**src/rtl/gate_test_sequencer_if.sv**
```systemverilog
// Handshake and datapath bundle between the gate test sequencer and its driver.
// The slave modport is the sequencer side; master is the controlling side.
interface gate_test_sequencer_if;
  logic       start;
  logic       abort;
  logic       dut_a;
  logic       dut_b;
  logic [3:0] dut_y;
  logic       busy;
  logic       done;
  logic       pass;
  logic [3:0] fail_vec;
  logic [2:0] err_count;

  modport master (
    output start, abort, dut_y,
    input  dut_a, dut_b, busy, done, pass, fail_vec, err_count
  );

  modport slave (
    input  start, abort, dut_y,
    output dut_a, dut_b, busy, done, pass, fail_vec, err_count
  );
endinterface

```
**src/rtl/gate_test_sequencer.sv**
```systemverilog
// Walks the four input vectors of a 2-input gate datapath, waits for it to settle,
// checks {or, and, not, xor} and reports pass/fail per vector.
module gate_test_sequencer #(
  parameter int unsigned SETTLE_CYCLES = 2
) (
  input logic                   clk,
  input logic                   rst_n,
  gate_test_sequencer_if.slave  bus
);

  typedef enum logic [2:0] {StIdle, StDrive, StSettle, StCheck, StDone} state_e;

  localparam logic [3:0] SettleLast = 4'(SETTLE_CYCLES - 1);

  state_e     r_state;
  logic [1:0] r_idx;
  logic [3:0] r_settle_cnt;
  logic       r_dut_a;
  logic       r_dut_b;
  logic       r_busy;
  logic       r_done;
  logic       r_pass;
  logic [3:0] r_fail_vec;
  logic [2:0] r_err_count;

  logic [3:0] w_exp_y;
  logic       w_mismatch;
  logic [2:0] w_err_next;
  logic [1:0] w_idx_next;

  assign w_exp_y    = {r_dut_a | r_dut_b, r_dut_a & r_dut_b, ~r_dut_a, r_dut_a ^ r_dut_b};
  assign w_mismatch = (bus.dut_y != w_exp_y);
  assign w_err_next = r_err_count + 3'(w_mismatch);
  assign w_idx_next = r_idx + 2'd1;

  always_ff @(posedge clk or negedge rst_n) begin
    if (!rst_n) begin
      r_state      <= StIdle;
      r_idx        <= 2'd0;
      r_settle_cnt <= 4'd0;
      r_dut_a      <= 1'b0;
      r_dut_b      <= 1'b0;
      r_busy       <= 1'b0;
      r_done       <= 1'b0;
      r_pass       <= 1'b0;
      r_fail_vec   <= 4'd0;
      r_err_count  <= 3'd0;
    end else if (r_state != StIdle && bus.abort) begin
      // Abort keeps the accumulated fail_vec/err_count for post-mortem.
      r_state      <= StIdle;
      r_settle_cnt <= 4'd0;
      r_dut_a      <= 1'b0;
      r_dut_b      <= 1'b0;
      r_busy       <= 1'b0;
      r_done       <= 1'b0;
      r_pass       <= 1'b0;
    end else begin
      case (r_state)
        StIdle: begin
          if (bus.start && !bus.abort) begin
            r_state      <= StDrive;
            r_idx        <= 2'd0;
            r_settle_cnt <= 4'd0;
            r_dut_a      <= 1'b0;
            r_dut_b      <= 1'b0;
            r_busy       <= 1'b1;
            r_pass       <= 1'b0;
            r_fail_vec   <= 4'd0;
            r_err_count  <= 3'd0;
          end
        end
        StDrive: begin
          r_state      <= StSettle;
          r_settle_cnt <= 4'd0;
        end
        StSettle: begin
          if (r_settle_cnt == SettleLast) begin
            r_state <= StCheck;
          end else begin
            r_settle_cnt <= r_settle_cnt + 4'd1;
          end
        end
        StCheck: begin
          if (w_mismatch) begin
            r_fail_vec[r_idx] <= 1'b1;
            r_err_count       <= w_err_next;
          end
          if (r_idx == 2'd3) begin
            r_state <= StDone;
            r_done  <= 1'b1;
            r_pass  <= (w_err_next == 3'd0);
            r_dut_a <= 1'b0;
            r_dut_b <= 1'b0;
          end else begin
            r_state <= StDrive;
            r_idx   <= w_idx_next;
            r_dut_a <= w_idx_next[0];
            r_dut_b <= w_idx_next[1];
          end
        end
        StDone: begin
          r_state <= StIdle;
          r_idx   <= 2'd0;
          r_done  <= 1'b0;
          r_busy  <= 1'b0;
        end
        default: begin
          r_state <= StIdle;
          r_busy  <= 1'b0;
          r_done  <= 1'b0;
        end
      endcase
    end
  end

  assign bus.dut_a     = r_dut_a;
  assign bus.dut_b     = r_dut_b;
  assign bus.busy      = r_busy;
  assign bus.done      = r_done;
  assign bus.pass      = r_pass;
  assign bus.fail_vec  = r_fail_vec;
  assign bus.err_count = r_err_count;

endmodule

```
**src/flat_wrapper.sv**
```systemverilog
// flat-port wrapper written by rule: the top's interface ports become plain ports
module gate_test_sequencer_flat 
#(
  parameter int unsigned SETTLE_CYCLES = 2
)
  (clk, rst_n, bus_start, bus_abort, bus_dut_y, bus_dut_a, bus_dut_b, bus_busy, bus_done, bus_pass, bus_fail_vec, bus_err_count);
  gate_test_sequencer_if bus_i ();
  input logic clk;
  input logic rst_n;
  input wire logic [$bits(bus_i.start)-1:0] bus_start;
  input wire logic [$bits(bus_i.abort)-1:0] bus_abort;
  input wire logic [$bits(bus_i.dut_y)-1:0] bus_dut_y;
  output wire logic [$bits(bus_i.dut_a)-1:0] bus_dut_a;
  output wire logic [$bits(bus_i.dut_b)-1:0] bus_dut_b;
  output wire logic [$bits(bus_i.busy)-1:0] bus_busy;
  output wire logic [$bits(bus_i.done)-1:0] bus_done;
  output wire logic [$bits(bus_i.pass)-1:0] bus_pass;
  output wire logic [$bits(bus_i.fail_vec)-1:0] bus_fail_vec;
  output wire logic [$bits(bus_i.err_count)-1:0] bus_err_count;
  assign bus_i.start = bus_start;
  assign bus_i.abort = bus_abort;
  assign bus_i.dut_y = bus_dut_y;
  assign bus_dut_a = bus_i.dut_a;
  assign bus_dut_b = bus_i.dut_b;
  assign bus_busy = bus_i.busy;
  assign bus_done = bus_i.done;
  assign bus_pass = bus_i.pass;
  assign bus_fail_vec = bus_i.fail_vec;
  assign bus_err_count = bus_i.err_count;
  gate_test_sequencer #(.SETTLE_CYCLES(SETTLE_CYCLES)) u_core (.clk(clk), .rst_n(rst_n), .bus(bus_i));
endmodule
```
**config.mk**
```make
export PLATFORM = asap7
export DESIGN_NAME = gate_test_sequencer_flat
export DESIGN_NICKNAME = d
export VERILOG_FILES = /design/src/rtl/gate_test_sequencer_if.sv /design/src/rtl/gate_test_sequencer.sv /design/src/flat_wrapper.sv
export SDC_FILE = /design/constraint.sdc
export NUM_CORES = 1
export LEC_CHECK = 0
export BUFFER_PORTS_ARGS = -buffer_cell BUFx2_ASAP7_75t_R
export CAP_MARGIN = 20
export CELL_PAD_IN_SITES_DETAIL_PLACEMENT = 0
export CELL_PAD_IN_SITES_GLOBAL_PLACEMENT = 1
export CORE_ASPECT_RATIO = 0.8
export CORE_MARGIN = 2
export CORE_UTILIZATION = 45
export CORNER = BC
export DETAILED_ROUTE_END_ITERATION = 6
export PLACE_DENSITY = 0.84
export SLEW_MARGIN = 20
export SYNTH_ARGS = -nofsm -noshare
export SYNTH_HDL_FRONTEND = slang
export SYNTH_SLANG_ARGS = --single-unit
```
**constraint.sdc**
```tcl
# times in ps, capacitances in fF
create_clock -name clk -period 240 [get_ports clk]
set_input_delay 48 -clock clk [delete_from_list [all_inputs] [get_ports clk]]
set_output_delay 48 -clock clk [all_outputs]
set_load 3 [all_outputs]
```
[Word-level counts from Yosys, hierarchy flattened]
Index checks and enable logic that the tools add are counted.
Storage, ports and cells
  word-level logic and storage cells: 93
  register bits after elaboration: 21
  output and inout port bits: 12
  input bits: 8
Operators by class
  bitwise gates (word level): 6
  multiplexer cells: 35
  eq/ne operators: 16
  add/sub/neg operators: 3
  $lt $le $gt $ge: 2
  reduce and logical (&&, ||, !) cells: 21
Operator list (number)
  two-way mux 3 bit: 6
  two-way mux 4 bit: 4
  two-way mux 1 bit: 12
  one-hot mux 3 bit (4 select lines): 1
  one-hot mux 4 bit (3 select lines): 1
  one-hot mux 1 bit (2 select lines): 5
  inequality test 3 x 1 -> 1 bit (second input constant): 3
  nonzero test 3 bit: 3
  inequality test 2 x 1 -> 1 bit (second input constant): 4
  one-hot mux 4 bit (2 select lines): 1
  AND reduction 2 bit: 4
  AND reduction 4 bit: 2
  == test 3 x 2 -> 1 bit (second input constant): 2
  logical NOT 3 bit: 2
  one-hot mux 2 bit (3 select lines): 1
  one-hot mux 3 bit (2 select lines): 1
  AND reduction 3 bit: 2
  OR reduction 3 bit: 2
  adder 4 x 1 -> 4 bit (second input constant): 1
  == test 4 x 1 -> 1 bit (second input constant): 1
  two-way mux 2 bit: 2
  inequality test 4 bit: 1
  OR 4 bit: 1
  nonzero test 4 bit: 1
  other kinds (17): 20

[Longest topological paths before layout]
Gate-level depths: netlist (run 1).
  depth in word-level cells: 7
  gate-level depth with buffers: 8
  depth with buffers taken out: 6

[Worst setup path before layout (run 1)]
No wires, ideal clock.
  kind: reg-to-reg
  from: reg u_core.r_state[0]
  to: reg u_core.r_pass (netlist: u_core.bus.pass)
  library setup time: 5.6 ps
  buffers on the path: 2
  required time: 234.4 ps
  cell stages (with the launch flop): 9
  setup slack: 58.4 ps
  data arrival time: 175.9 ps
  clock period less this slack: 181.6 ps
  path through: DFFASRHQNx1 > BUFx6f > AND3x1 > AND3x1 > BUFx6f > AOI211x1 > AO21x1 > AND2x2 > OR3x2
On the way
  cells in the longest elaborated chain, start to end: 4
  elaborated cells on any way between the ends: 10
  classes of those cells: eq/ne: 3; mux: 2; reduce/logical: 5
RTL lines
  start: declaration: RTL line gate_test_sequencer.sv:15  | state_e r_state;
  start signal: assignment: RTL line gate_test_sequencer.sv:38  | r_state <= StIdle;
  start signal: assignment: RTL line gate_test_sequencer.sv:50  | r_state <= StIdle;
  start signal: assignment: RTL line gate_test_sequencer.sv:61  | r_state <= StDrive;
  nonzero test 3 bit: RTL line gate_test_sequencer.sv:48  | end else if (r_state != StIdle && bus.abort) begin
  logical AND 1 bit: RTL line gate_test_sequencer.sv:48
  inequality test 3 x 1 -> 1 bit (no source line) / nonzero test 3 bit (equally long branches)
  AND reduction 3 bit (no source line)
  end signal: assignment: RTL line gate_test_sequencer.sv:91  | r_pass <= (w_err_next == 3'd0);
  end: declaration: RTL line gate_test_sequencer.sv:22  | logic r_pass;
Parallel ways exist; a longest one is shown, timed or not.
A chain may end at the register's enable or synchronous reset.

[Worst setup path after layout (run 1)]
  from: reg u_core.r_state[1]
  to: reg u_core.r_settle_cnt[1]
On the way
  cells in the longest elaborated chain, start to end: 4
  elaborated cells on any way between the ends: 11
  classes of those cells: eq/ne: 4; mux: 2; reduce/logical: 5
RTL lines
  nonzero test 3 bit: RTL line gate_test_sequencer.sv:48
  logical AND 1 bit: RTL line gate_test_sequencer.sv:48
  inequality test 3 x 2 -> 1 bit (no source line) (tied with other cells)
  AND reduction 3 bit (no source line)
  end signal: assignment: RTL line gate_test_sequencer.sv:80  | r_settle_cnt <= r_settle_cnt + 4'd1;
  end: declaration: RTL line gate_test_sequencer.sv:17  | logic [3:0] r_settle_cnt;
Parallel ways exist; a longest one is shown, timed or not.

==> out/qor.txt, run 1 <==
Final Power: 245.2 µW
# hold bufs at CTS: 0
Tcrit/Tclk final: 83.24%
Initial core utilization: 48.13%
Distinct cells, synth: 26
Worst path cell trace: INVx1 -> AND2x2 -> NAND2x1 -> OR2x2 -> AO21x1 -> NAND2x1
GRT Total Usage: 4.074%
Yosys reg bits: 21
Multi-input gate area: 8.763 µm²
Hold WC Path Type: in2async
Synth top cells by count: INVx1, DFFASRHQNx1, AO21x1, NAND2x1
Chip width: 11.15 µm
Final #Nets: 188
Final GP Congestion: 0.5267
Delay of the slowest critical-path stage: 65 ps
VDD IR max: 2.973 mV
Share of cells above drive strength 1: 25.70%
CTS Root Cell: BUFx2
Fraction of registers with async set or reset after synthesis: 100.0%
DRC viols: 0
Largest net degree at the start of global routing: 22
HPWL after DPL: 283.8 µm
Final min period: 199.8 ps
Dpl cells: 215
CTS tree: built
H-tree lvl count: 1
Vias per inst: 6.183
Slowest cell on crit path: DFFASRHQNx1
Crit. End Element: flop
Setup repair bufs after CTS: 0
Leak Pwr: 0.01020 µW
Ant diodes: 0
Die Y: 9.717 µm
XOR/XNOR Fraction of Synth Area: 0.8723%
Core ar.: 38.20 µm²
Die area: 108.3 µm²
Final ANT Viol Nets: 0
Worst path required time: 262 ps
Setup TNS: 0 ps
PwrDens: 11270 mW/mm²
Worst-Skew Late Latency: 35 ps
Row count: 20
Worst r2r path cells: 6
Final hold violation count: 0
Max Fclk: 5005 MHz
Synthesized cell area: 18.39 µm²
Non-filler cells, final: 219
Post-Route Skew: 2.750 ps
Post-synthesis compound-gate area fraction: 24.11%
Storage element area: 7.961 µm²
Design Area, Final: 21.77 µm²
Cell Area, Placed: 21.48 µm²
Run status: finished, final reports clean
Post-synth top area share: 43.30%
Total vias in the final route: 1354
Top cells by area, synth: DFFASRHQNx1, AO21x1, OAI22x1, NAND2x1, INVx1
Grt total ovfl: 0
I/O Buffers: 19
Routed WL per cell: 1.612 µm
Main combinational cell family by area after synthesis: compound AO/OA/AOI/OAI gates
1st-iter DRT viols: 47
DP Worst Slack: 44.90 ps
Max_cap viols: 0
FILL cells: 235
Final wirelength: 353 µm
Sinks on the clock net: 21
Worst-margin pin slew: 75.93 ps
Setup ws final: 40.22 ps
Final setup fails: 0
Post-synthesis sequential area ratio: 43.30%
Boundary Pins: 20
Area Overhead vs Synth: 18.40%
Number of global-route vias before repair: 1211
Cts bufs inserted: 3
Slew margin rel.: 76.27%
RSZ-0062 raised after global routing: no
CTS clk-pin slew, worst paths: 25 ps
Count leader, synth: INVx1
Mean Syn Cell Area: 0.1332 µm²
# resized after CTS: 0
First-pass GRT wire length: 591 µm
Worst-path maximum fanout: 8
Adder-cell area share of the yosys netlist: 0%
Cells after Synth: 138
Area leader, netlist: DFFASRHQNx1
CP startpoint kind: flop
Ys Warns: 1
Crit-path most repeated cell: NAND2x1
Post-synth top flop: DFFASRHQNx1
Max-slew violation count: 0
Simple-gate share of the synthesized area: 22.68%
Drt first pass iters: 2
WP data arrival: 222 ps
Critical path type: reg2reg
Maximum clock path buffer count: 2
critical path, delay by kind of cell, from the launching register on:
kind,cells,cell delay [ps]
compound gates,1,16
flops,1,65
buf+inv,1,32
simple gates,4,71
layout by cell type (no fill, tap or decap), drive strengths merged, types with 2 or more instances in the layout:
master     synthesis  final
AO21              17     17
AND2               8      8
AND3               5      5
OR2                2      2
NOR2               3      3
DFFASRHQN         21     21
OAI22              9      9
OA21               6      6
AO32               2      2
INV               25     25
NAND2             14     14
BUF                4     25
AND4               2      2
OR3               10     10
OAI21              3      3
TIEHI              1     21
stage by stage:
| stage | hold slack [ps] | utilization [%] |
|---|---|---|
| after floorplan | 31.10 | - |
| after global placement | 38.74 | 56.22 |
| after detailed placement | 38.84 | 56.22 |
| after CTS | 19.38 | 56.98 |
| after global routing | 15.86 | 56.98 |
| final | 15.48 | 56.98 |
area by class of cell:
| type | count | area share (%) |
|---|---|---|
| Multi-Input combinational cell | 87 | 40.25 |
| Clock buffer | 4 | 1.340 |
| Tie cell | 21 | 4.220 |
| Inverter | 25 | 5.090 |
| Sequential cell | 21 | 36.57 |
| Timing Repair Buffer | 21 | 7.167 |
| Tap cell | 40 | 5.358 |
kinds of logic after synthesis:
family,after synthesis
other,1
and+or+nand+nor,46
xor gates and xnor gates,1
DFF,21
buffers and inverters,29
AOI/OAI and AO/OA,40
routing by layer:
layer,global-route usage (%),wire [µm],part of all wire (%),vias to the layer above
M3,6.768,152,43,74
M4,1.857,37,10,9
M1,-,-,-,525
M7,0,0,0,-
M2,10.59,154,44,746
M5,0.8218,8,2.3,0
M6,0,0,0,0
report_power, final:
group | total, µW | switching [µW] | internal, µW
Combinational | 83.2 | 47.4 | 35.8
Sequential | 100 | 10.2 | 89.9
Clock | 61.9 | 39.6 | 22.4
registers in the layout (all words and copies together) (netlist names):
| name | count |
|---|---|
| u_core.bus.busy | 1 |
| u_core.bus.done | 1 |
| u_core.bus.dut_a | 1 |
| u_core.bus.dut_b | 1 |
| u_core.bus.err_count | 3 |
| u_core.bus.fail_vec | 4 |
| u_core.bus.pass | 1 |
| u_core.r_idx | 2 |
| u_core.r_settle_cnt | 4 |
| u_core.r_state | 3 |
worst paths after layout:
check | to | from | slack [ps]
min reg2reg | u_core.bus.fail_vec[1] | u_core.bus.fail_vec[1] | 39
max | u_core.r_settle_cnt[1] | u_core.r_state[1] | 40
min in group clk | u_core.bus.fail_vec[1] | u_core.bus.fail_vec[1] | 39
max in group asynchronous | u_core.bus.dut_b | rst_n | 203
max reg2reg | u_core.r_settle_cnt[1] | u_core.r_state[1] | 40
min | u_core.bus.pass | rst_n | 15
(Power assumes the default switching activity.)
==> inputs of run 2 (changes only) <==
--- a/config.mk
+++ b/config.mk
@@ -11,10 +11,10 @@
 export CELL_PAD_IN_SITES_GLOBAL_PLACEMENT = 1
 export CORE_ASPECT_RATIO = 0.8
 export CORE_MARGIN = 2
-export CORE_UTILIZATION = 45
+export CORE_UTILIZATION = 41
 export CORNER = BC
 export DETAILED_ROUTE_END_ITERATION = 6
-export PLACE_DENSITY = 0.84
+export PLACE_DENSITY = 0.81
 export SLEW_MARGIN = 20
 export SYNTH_ARGS = -nofsm -noshare
 export SYNTH_HDL_FRONTEND = slang
==> constraint.sdc (replaced) <==
# times in ps, capacitances in fF
create_clock -name clk -period 165 [get_ports clk]
set_input_delay 33 -clock clk [delete_from_list [all_inputs] [get_ports clk]]
set_output_delay 33 -clock clk [all_outputs]
set_load 3 [all_outputs]
==> run 2 against run 1 <==
Effect of this change: the run now ends with setup timing unresolved; register-to-register slack lost 49 ps; non-clock buffer count grew 26; combinational power grew 89%; critical path depth is the same; largest power group is now combinational logic; setup slack lost 49 ps; largest cell class unchanged; core utilization grew 1.3 points.
==> out/qor.txt, run 2 (synthesis gave the netlist of run 1 again) <==
Tcrit/Tclk final: 105.2% (+22 points)
PwrDens: 17540 mW/mm² (+56%)
Setup crit start: u_core.bus.dut_b
Worst-Skew Late Latency: 37 ps (+2 ps)
RSZ-0062 raised after global routing: yes
Initial core utilization: 43.83% (-4.3 points)
Max_cap viols: 0 (unchanged)
Most common cell after layout, fill and taps aside: BUFx3
Hold WC Path Type: in2async
CP startpoint kind: flop
DP Worst Slack: -6.678 ps (-51.58 ps)
HPWL after DPL: 295.9 µm (+4.3%)
Max Fclk: 5763 MHz (+15%)
Final setup fails: 8 (+8)
Largest net degree at the start of global routing: 22 (unchanged)
Final hold violation count: 0 (unchanged)
Multi-input gate area: 8.850 µm² (+1.0%)
Leak Pwr: 0.01358 µW (+33%)
Die Y: 9.989 µm (+2.8%)
Routed WL per cell: 1.530 µm (-5.1%)
Storage element area: 7.961 µm² (unchanged)
WP data arrival: 198 ps (-24 ps)
Die area: 114.7 µm² (+5.9%)
Boundary Pins: 20 (unchanged)
First-pass GRT wire length: 626 µm (+5.9%)
Slew margin rel.: 77.38% (+1.1 points)
Critical path type: reg2reg
Final Power: 428.6 µW (+75%)
Vias per inst: 5.976 (-3.3%)
Final GP Congestion: 0.4999 (-5.1%)
Worst path cell trace: INVx2 -> OR3x1 -> AO21x2 -> OA211x2 -> OR3x1 -> OAI21x1
Ant diodes: 0 (unchanged)
Slowest cell on crit path: DFFASRHQNx1
Max-slew violation count: 0 (unchanged)
Worst path top cell family by delay: compound AO/OA/AOI/OAI gates
R2r endpoint: u_core.bus.err_count[0]
Setup ws final: -8.529 ps (-48.75 ps)
Area Overhead vs Synth: 32.91%
GRT Total Usage: 4.046% (-0.028 points)
Cts bufs inserted: 3 (unchanged)
Drt first pass iters: 2 (unchanged)
CTS Root Cell: BUFx2
Cell Area, Placed: 23.66 µm² (+10%)
Design Area, Final: 24.44 µm² (+12%)
Grt total ovfl: 0 (unchanged)
Failing checks: setup timing
Crit-path most repeated cell: OR3x1
Chip width: 11.49 µm (+3.1%)
CTS tree: built
Crit path depth: 6 (unchanged)
Reg2reg setup slack: -9 ps (-49 ps)
Row count: 21 (+5.0%)
Worst path required time: 189 ps (-73 ps)
Total vias in the final route: 1476 (+9.0%)
Maximum clock path buffer count: 2 (unchanged)
I/O Buffers: 19 (unchanged)
H-tree lvl count: 1 (unchanged)
Sinks on the clock net: 21 (unchanged)
Final min period: 173.5 ps (-26.25 ps)
Worst r2r path cells: 6 (unchanged)
DRC viols: 0 (unchanged)
Commonest cells after routing, fill and taps aside: BUFx3, INVx1, BUFx2, DFFASRHQNx1, TIEHIx1
Final ANT Viol Nets: 0 (unchanged)
1st-iter DRT viols: 36 (-23%)
Worst-margin pin slew: 72.38 ps (-3.543 ps)
Number of global-route vias before repair: 1320 (+9.0%)
WP buf/inv: 1 (unchanged)
Final wirelength: 378 µm (+7.1%)
VDD IR max: 5.416 mV (+82%)
Worst-path maximum fanout: 4 (-4)
CTS clk-pin slew, worst paths: 31 ps (+5 ps)
Crit. End Element: flop
Run status: finished with violations
FILL cells: 243 (+3.4%)
Final #Nets: 214 (+14%)
Post-Route Skew: 4.141 ps (+1.391 ps)
R2R Path Start: u_core.bus.dut_b
Share of cells above drive strength 1: 36.59% (+11 points)
Core ar.: 41.95 µm² (+9.8%)
Delay of the slowest critical-path stage: 52 ps (-12 ps)
==> run 2: cell types whose count changed in the layout (fill, tap and decap cells not counted) <==
| cell | previous run | this run |
|---|---|---|
| INVx1 | 24 | 23 |
| AND2x4 | 0 | 1 |
| BUFx12 | 0 | 1 |
| AO21x2 | 0 | 2 |
| INVx2 | 1 | 2 |
| BUFx6f | 0 | 1 |
| BUFx2 | 23 | 21 |
| BUFx3 | 2 | 28 |
| AO21x1 | 17 | 15 |
| AND2x2 | 8 | 7 |
==> run 2: cell type report <==
cell class | instances | share of cell area (%)
multi-input combinational | 87 | 36.22
sequential | 21 | 32.58
timing repair buffer | 47 | 15.99
tap | 42 | 5.012
inverter | 25 | 4.594
tie | 21 | 3.759
clock buffer | 4 | 1.850
==> run 2: report_power, final <==
part           internal (µW)  total, µW  switching [µW]
combinational           77.4        157            79.2
sequential               131        142            10.8
clock                   65.9        130            64.6
==> run 2: how the worst max path moves through the flow <==
stage                                         end
final                     u_core.bus.err_count[0]
after global routing      u_core.bus.err_count[0]
after detailed placement  u_core.bus.err_count[0]
after floorplan                   u_core.bus.pass
after CTS                 u_core.bus.err_count[0]
after global placement    u_core.bus.err_count[0]
==> run 2: metal layers <==
metal / GRT usage, % / routed length [µm] / part of all wire (%)
M7: 0 / 0 / 0
M6: 0 / 0 / 0
M5: 0.6538 / 6 / 1.6
M4: 2.261 / 40 / 11
M3: 7.406 / 178 / 47
M2: 9.408 / 152 / 40
==> run 2: through the flow <==
| stage | utilization [%] | setup TNS (ps) | hold WS [ps] | std cells |
|---|---|---|---|---|
| CTS | 58.05 | -51.84 | 2.941 | 247 |
| detailed placement | 56.41 | -42.15 | 39.09 | 241 |
| finish | 58.26 | -48.72 | 1.205 | 247 |
| floorplan | - | -62.57 | 16.10 | 158 |
| global placement | 56.41 | -30.41 | 38.61 | 241 |
| global route | 58.26 | -116.6 | 1.830 | 247 |
==> run 2: timing repair <==
| action | CTS | global route |
|---|---|---|
| hold buffers | 0 | 0 |
| resized for setup | 1 | 4 |
| endpoints found under the setup margin | 12 | 14 |
| pin swaps | 7 | 7 |
| setup buffers | 2 | 0 |
| gates cloned | 0 | 0 |
==> inputs of run 3 (changes only) <==
--- a/config.mk
+++ b/config.mk
@@ -5,7 +5,7 @@
 export SDC_FILE = /design/constraint.sdc
 export NUM_CORES = 1
 export LEC_CHECK = 0
-export BUFFER_PORTS_ARGS = -buffer_cell BUFx2_ASAP7_75t_R
+export BUFFER_PORTS_ARGS = -buffer_cell BUFx4_ASAP7_75t_R
 export CAP_MARGIN = 20
 export CELL_PAD_IN_SITES_DETAIL_PLACEMENT = 0
 export CELL_PAD_IN_SITES_GLOBAL_PLACEMENT = 1
==> constraint.sdc (replaced) <==
# times in ps, capacitances in fF
create_clock -name clk -period 165 [get_ports clk]
set_input_delay 8.25 -clock clk [delete_from_list [all_inputs] [get_ports clk]]
set_output_delay 8.25 -clock clk [all_outputs]
set_load 3 [all_outputs]
==> run 3 against run 2 <==
Effect of this change: register-to-register slack hardly changed; total power down 6.4%; die area is the same; the run still ends with setup timing unresolved; critical path type unchanged; non-clock buffer count unchanged; critical path depth stayed put; largest cell class unchanged; worst hold slack better by 1.1 ps; final cell count stayed put; combinational power is 6% higher; via count is 1.4% lower.
==> out/qor.txt, run 3 (synthesis gave the netlist of run 1 again) <==
DRC viols: 0 (unchanged)
R2R Path Start: u_core.bus.dut_b
Setup crit start: u_core.bus.dut_b
Reg2reg setup slack: -8 ps (about the same)
Cts bufs inserted: 3 (unchanged)
Routed WL per cell: 1.522 µm (-0.53%)
Initial core utilization: 43.83% (unchanged)
Worst-path maximum fanout: 4 (unchanged)
Most common cell after layout, fill and taps aside: BUFx3
VDD IR max: 4.828 mV (-11%)
1st-iter DRT viols: 38 (+5.6%)
Post-Route Skew: 3.522 ps (-0.6187 ps)
Row count: 21 (unchanged)
Total vias in the final route: 1456 (-1.4%)
Hold WS: 2.349 ps (+1.143 ps)
Dpl cells: 238 (-1.2%)
Die area: 114.7 µm² (unchanged)
Worst setup path end: u_core.bus.err_count[0]
Worst path required time: 190 ps (about the same)
HPWL after DPL: 299.8 µm (+1.3%)
Drt first pass iters: 2 (unchanged)
Die Y: 9.989 µm (unchanged)
Run status: finished with violations
Hold WC Path Type: in2reg
Worst-margin pin slew: 68.20 ps (-4.185 ps)
Grt total ovfl: 0 (unchanged)
Tcrit/Tclk final: 104.7% (-0.46 points)
Max-slew violation count: 0 (unchanged)
Final ANT Viol Nets: 0 (unchanged)
CP startpoint kind: flop
Maximum clock path buffer count: 2 (unchanged)
Max Fclk: 5788 MHz (+0.44%)
Largest net degree at the start of global routing: 22 (unchanged)
CTS tree: built
Final min period: 172.8 ps (-0.7517 ps)
Ant diodes: 0 (unchanged)
CTS Root Cell: BUFx2
First-pass GRT wire length: 610 µm (-2.6%)
Core ar.: 41.95 µm² (unchanged)
Slew margin rel.: 78.69% (+1.3 points)
RSZ-0062 raised after global routing: yes
Sinks on the clock net: 21 (unchanged)
CTS clk-pin slew, worst paths: 28 ps (-3 ps)
Share of cells above drive strength 1: 37.07% (+0.49 points)
Boundary Pins: 20 (unchanged)
Final #Nets: 214 (unchanged)
H-tree lvl count: 1 (unchanged)
Setup TNS: -47.37 ps (+1.349 ps)
Non-filler cells, final: 247 (unchanged)
Area Overhead vs Synth: 35.29%
R2r endpoint: u_core.bus.err_count[0]
Critical path type: reg2reg
Leak Pwr: 0.01400 µW (+3.1%)
Number of global-route vias before repair: 1368 (+3.6%)
Final GP Congestion: 0.4939 (-1.2%)
Failing checks: setup timing
Chip width: 11.49 µm (unchanged)
Crit. End Element: flop
Max_cap viols: 0 (unchanged)
Final hold violation count: 0 (unchanged)
I/O Buffers: 19 (unchanged)
Commonest cells after routing, fill and taps aside: BUFx3, INVx1, DFFASRHQNx1, TIEHIx1, BUFx4
PwrDens: 16130 mW/mm² (-8.0%)
Setup ws final: -7.777 ps (+0.7517 ps)
Final setup fails: 9 (+1)
WP data arrival: 198 ps (about the same)
Final wirelength: 376 µm (-0.53%)
Vias per inst: 5.895 (-1.4%)
GRT Total Usage: 4.050% (about the same)
Worst r2r path cells: 6 (unchanged)
Worst-Skew Late Latency: 36 ps (about the same)
## run 3: cell type report
class	instances	area, µm²
fill	244	17.07
multi-input combinational	87	8.908
sequential	21	7.961
timing repair buffer	47	4.447
tap	42	1.225
inverter	25	1.123
tie	21	0.9185
clock buffer	4	0.2916
## run 3: power breakdown
group	internal [µW]	switching, µW	total, µW
clock	32.6	61.1	93.7
combinational	85.1	80.9	166
sequential	131	10.8	142
total	248	153	401
## run 3: through the flow
step                util (%)  cell area, µm²  power [µW]  setup slack (ps)
finish                 59.30           24.87       401.3            -7.777
global route           59.30           24.87       416.7            -11.69
CTS                    58.57           24.57       395.6            -7.617
detailed placement     57.11           23.95       303.4            -6.995
global placement       57.11           23.95       301.6            -4.980
floorplan                  -           19.29       252.1            -16.57
## run 3: timing repair
action / in CTS / in global routing
pin swaps: 7 / 6
setup buffers: 2 / 1
setup endpoints to repair: 9 / 13
hold endpoints to repair: 21 / 0
gates resized for setup: 0 / 4
cloned: 0 / 0
hold buffers: 2 / 0
## run 3: worst min-delay path by stage
stage	endpoint	cells after the start	slack, ps	from
finish	u_core.bus.done	3	2	bus_abort
global route	u_core.bus.done	3	2	bus_abort
CTS	u_core.bus.done	3	2	bus_abort
detailed placement	u_core.bus.pass	1	17	rst_n
global placement	u_core.bus.dut_b	1	17	rst_n
floorplan	u_core.bus.busy	0	-9	rst_n
## run 3: worst max-delay path, stage by stage, from the launching register on
cell and delay [ps]:
DFFASRHQNx1 52, INVx2 10, OR3x1 20, AO21x2 20, OA211x2 29, OR3x1 25
OAI21x1 6
## run 3: routing by layer
layer / vias up / wire, µm / GRT usage [%]
M7: - / 0 / 0
M6: 0 / 0 / 0
M5: 0 / 9 / 1.199
M4: 12 / 40 / 1.781
M3: 77 / 178 / 7.703
M2: 790 / 148 / 9.050
M1: 577 / - / -
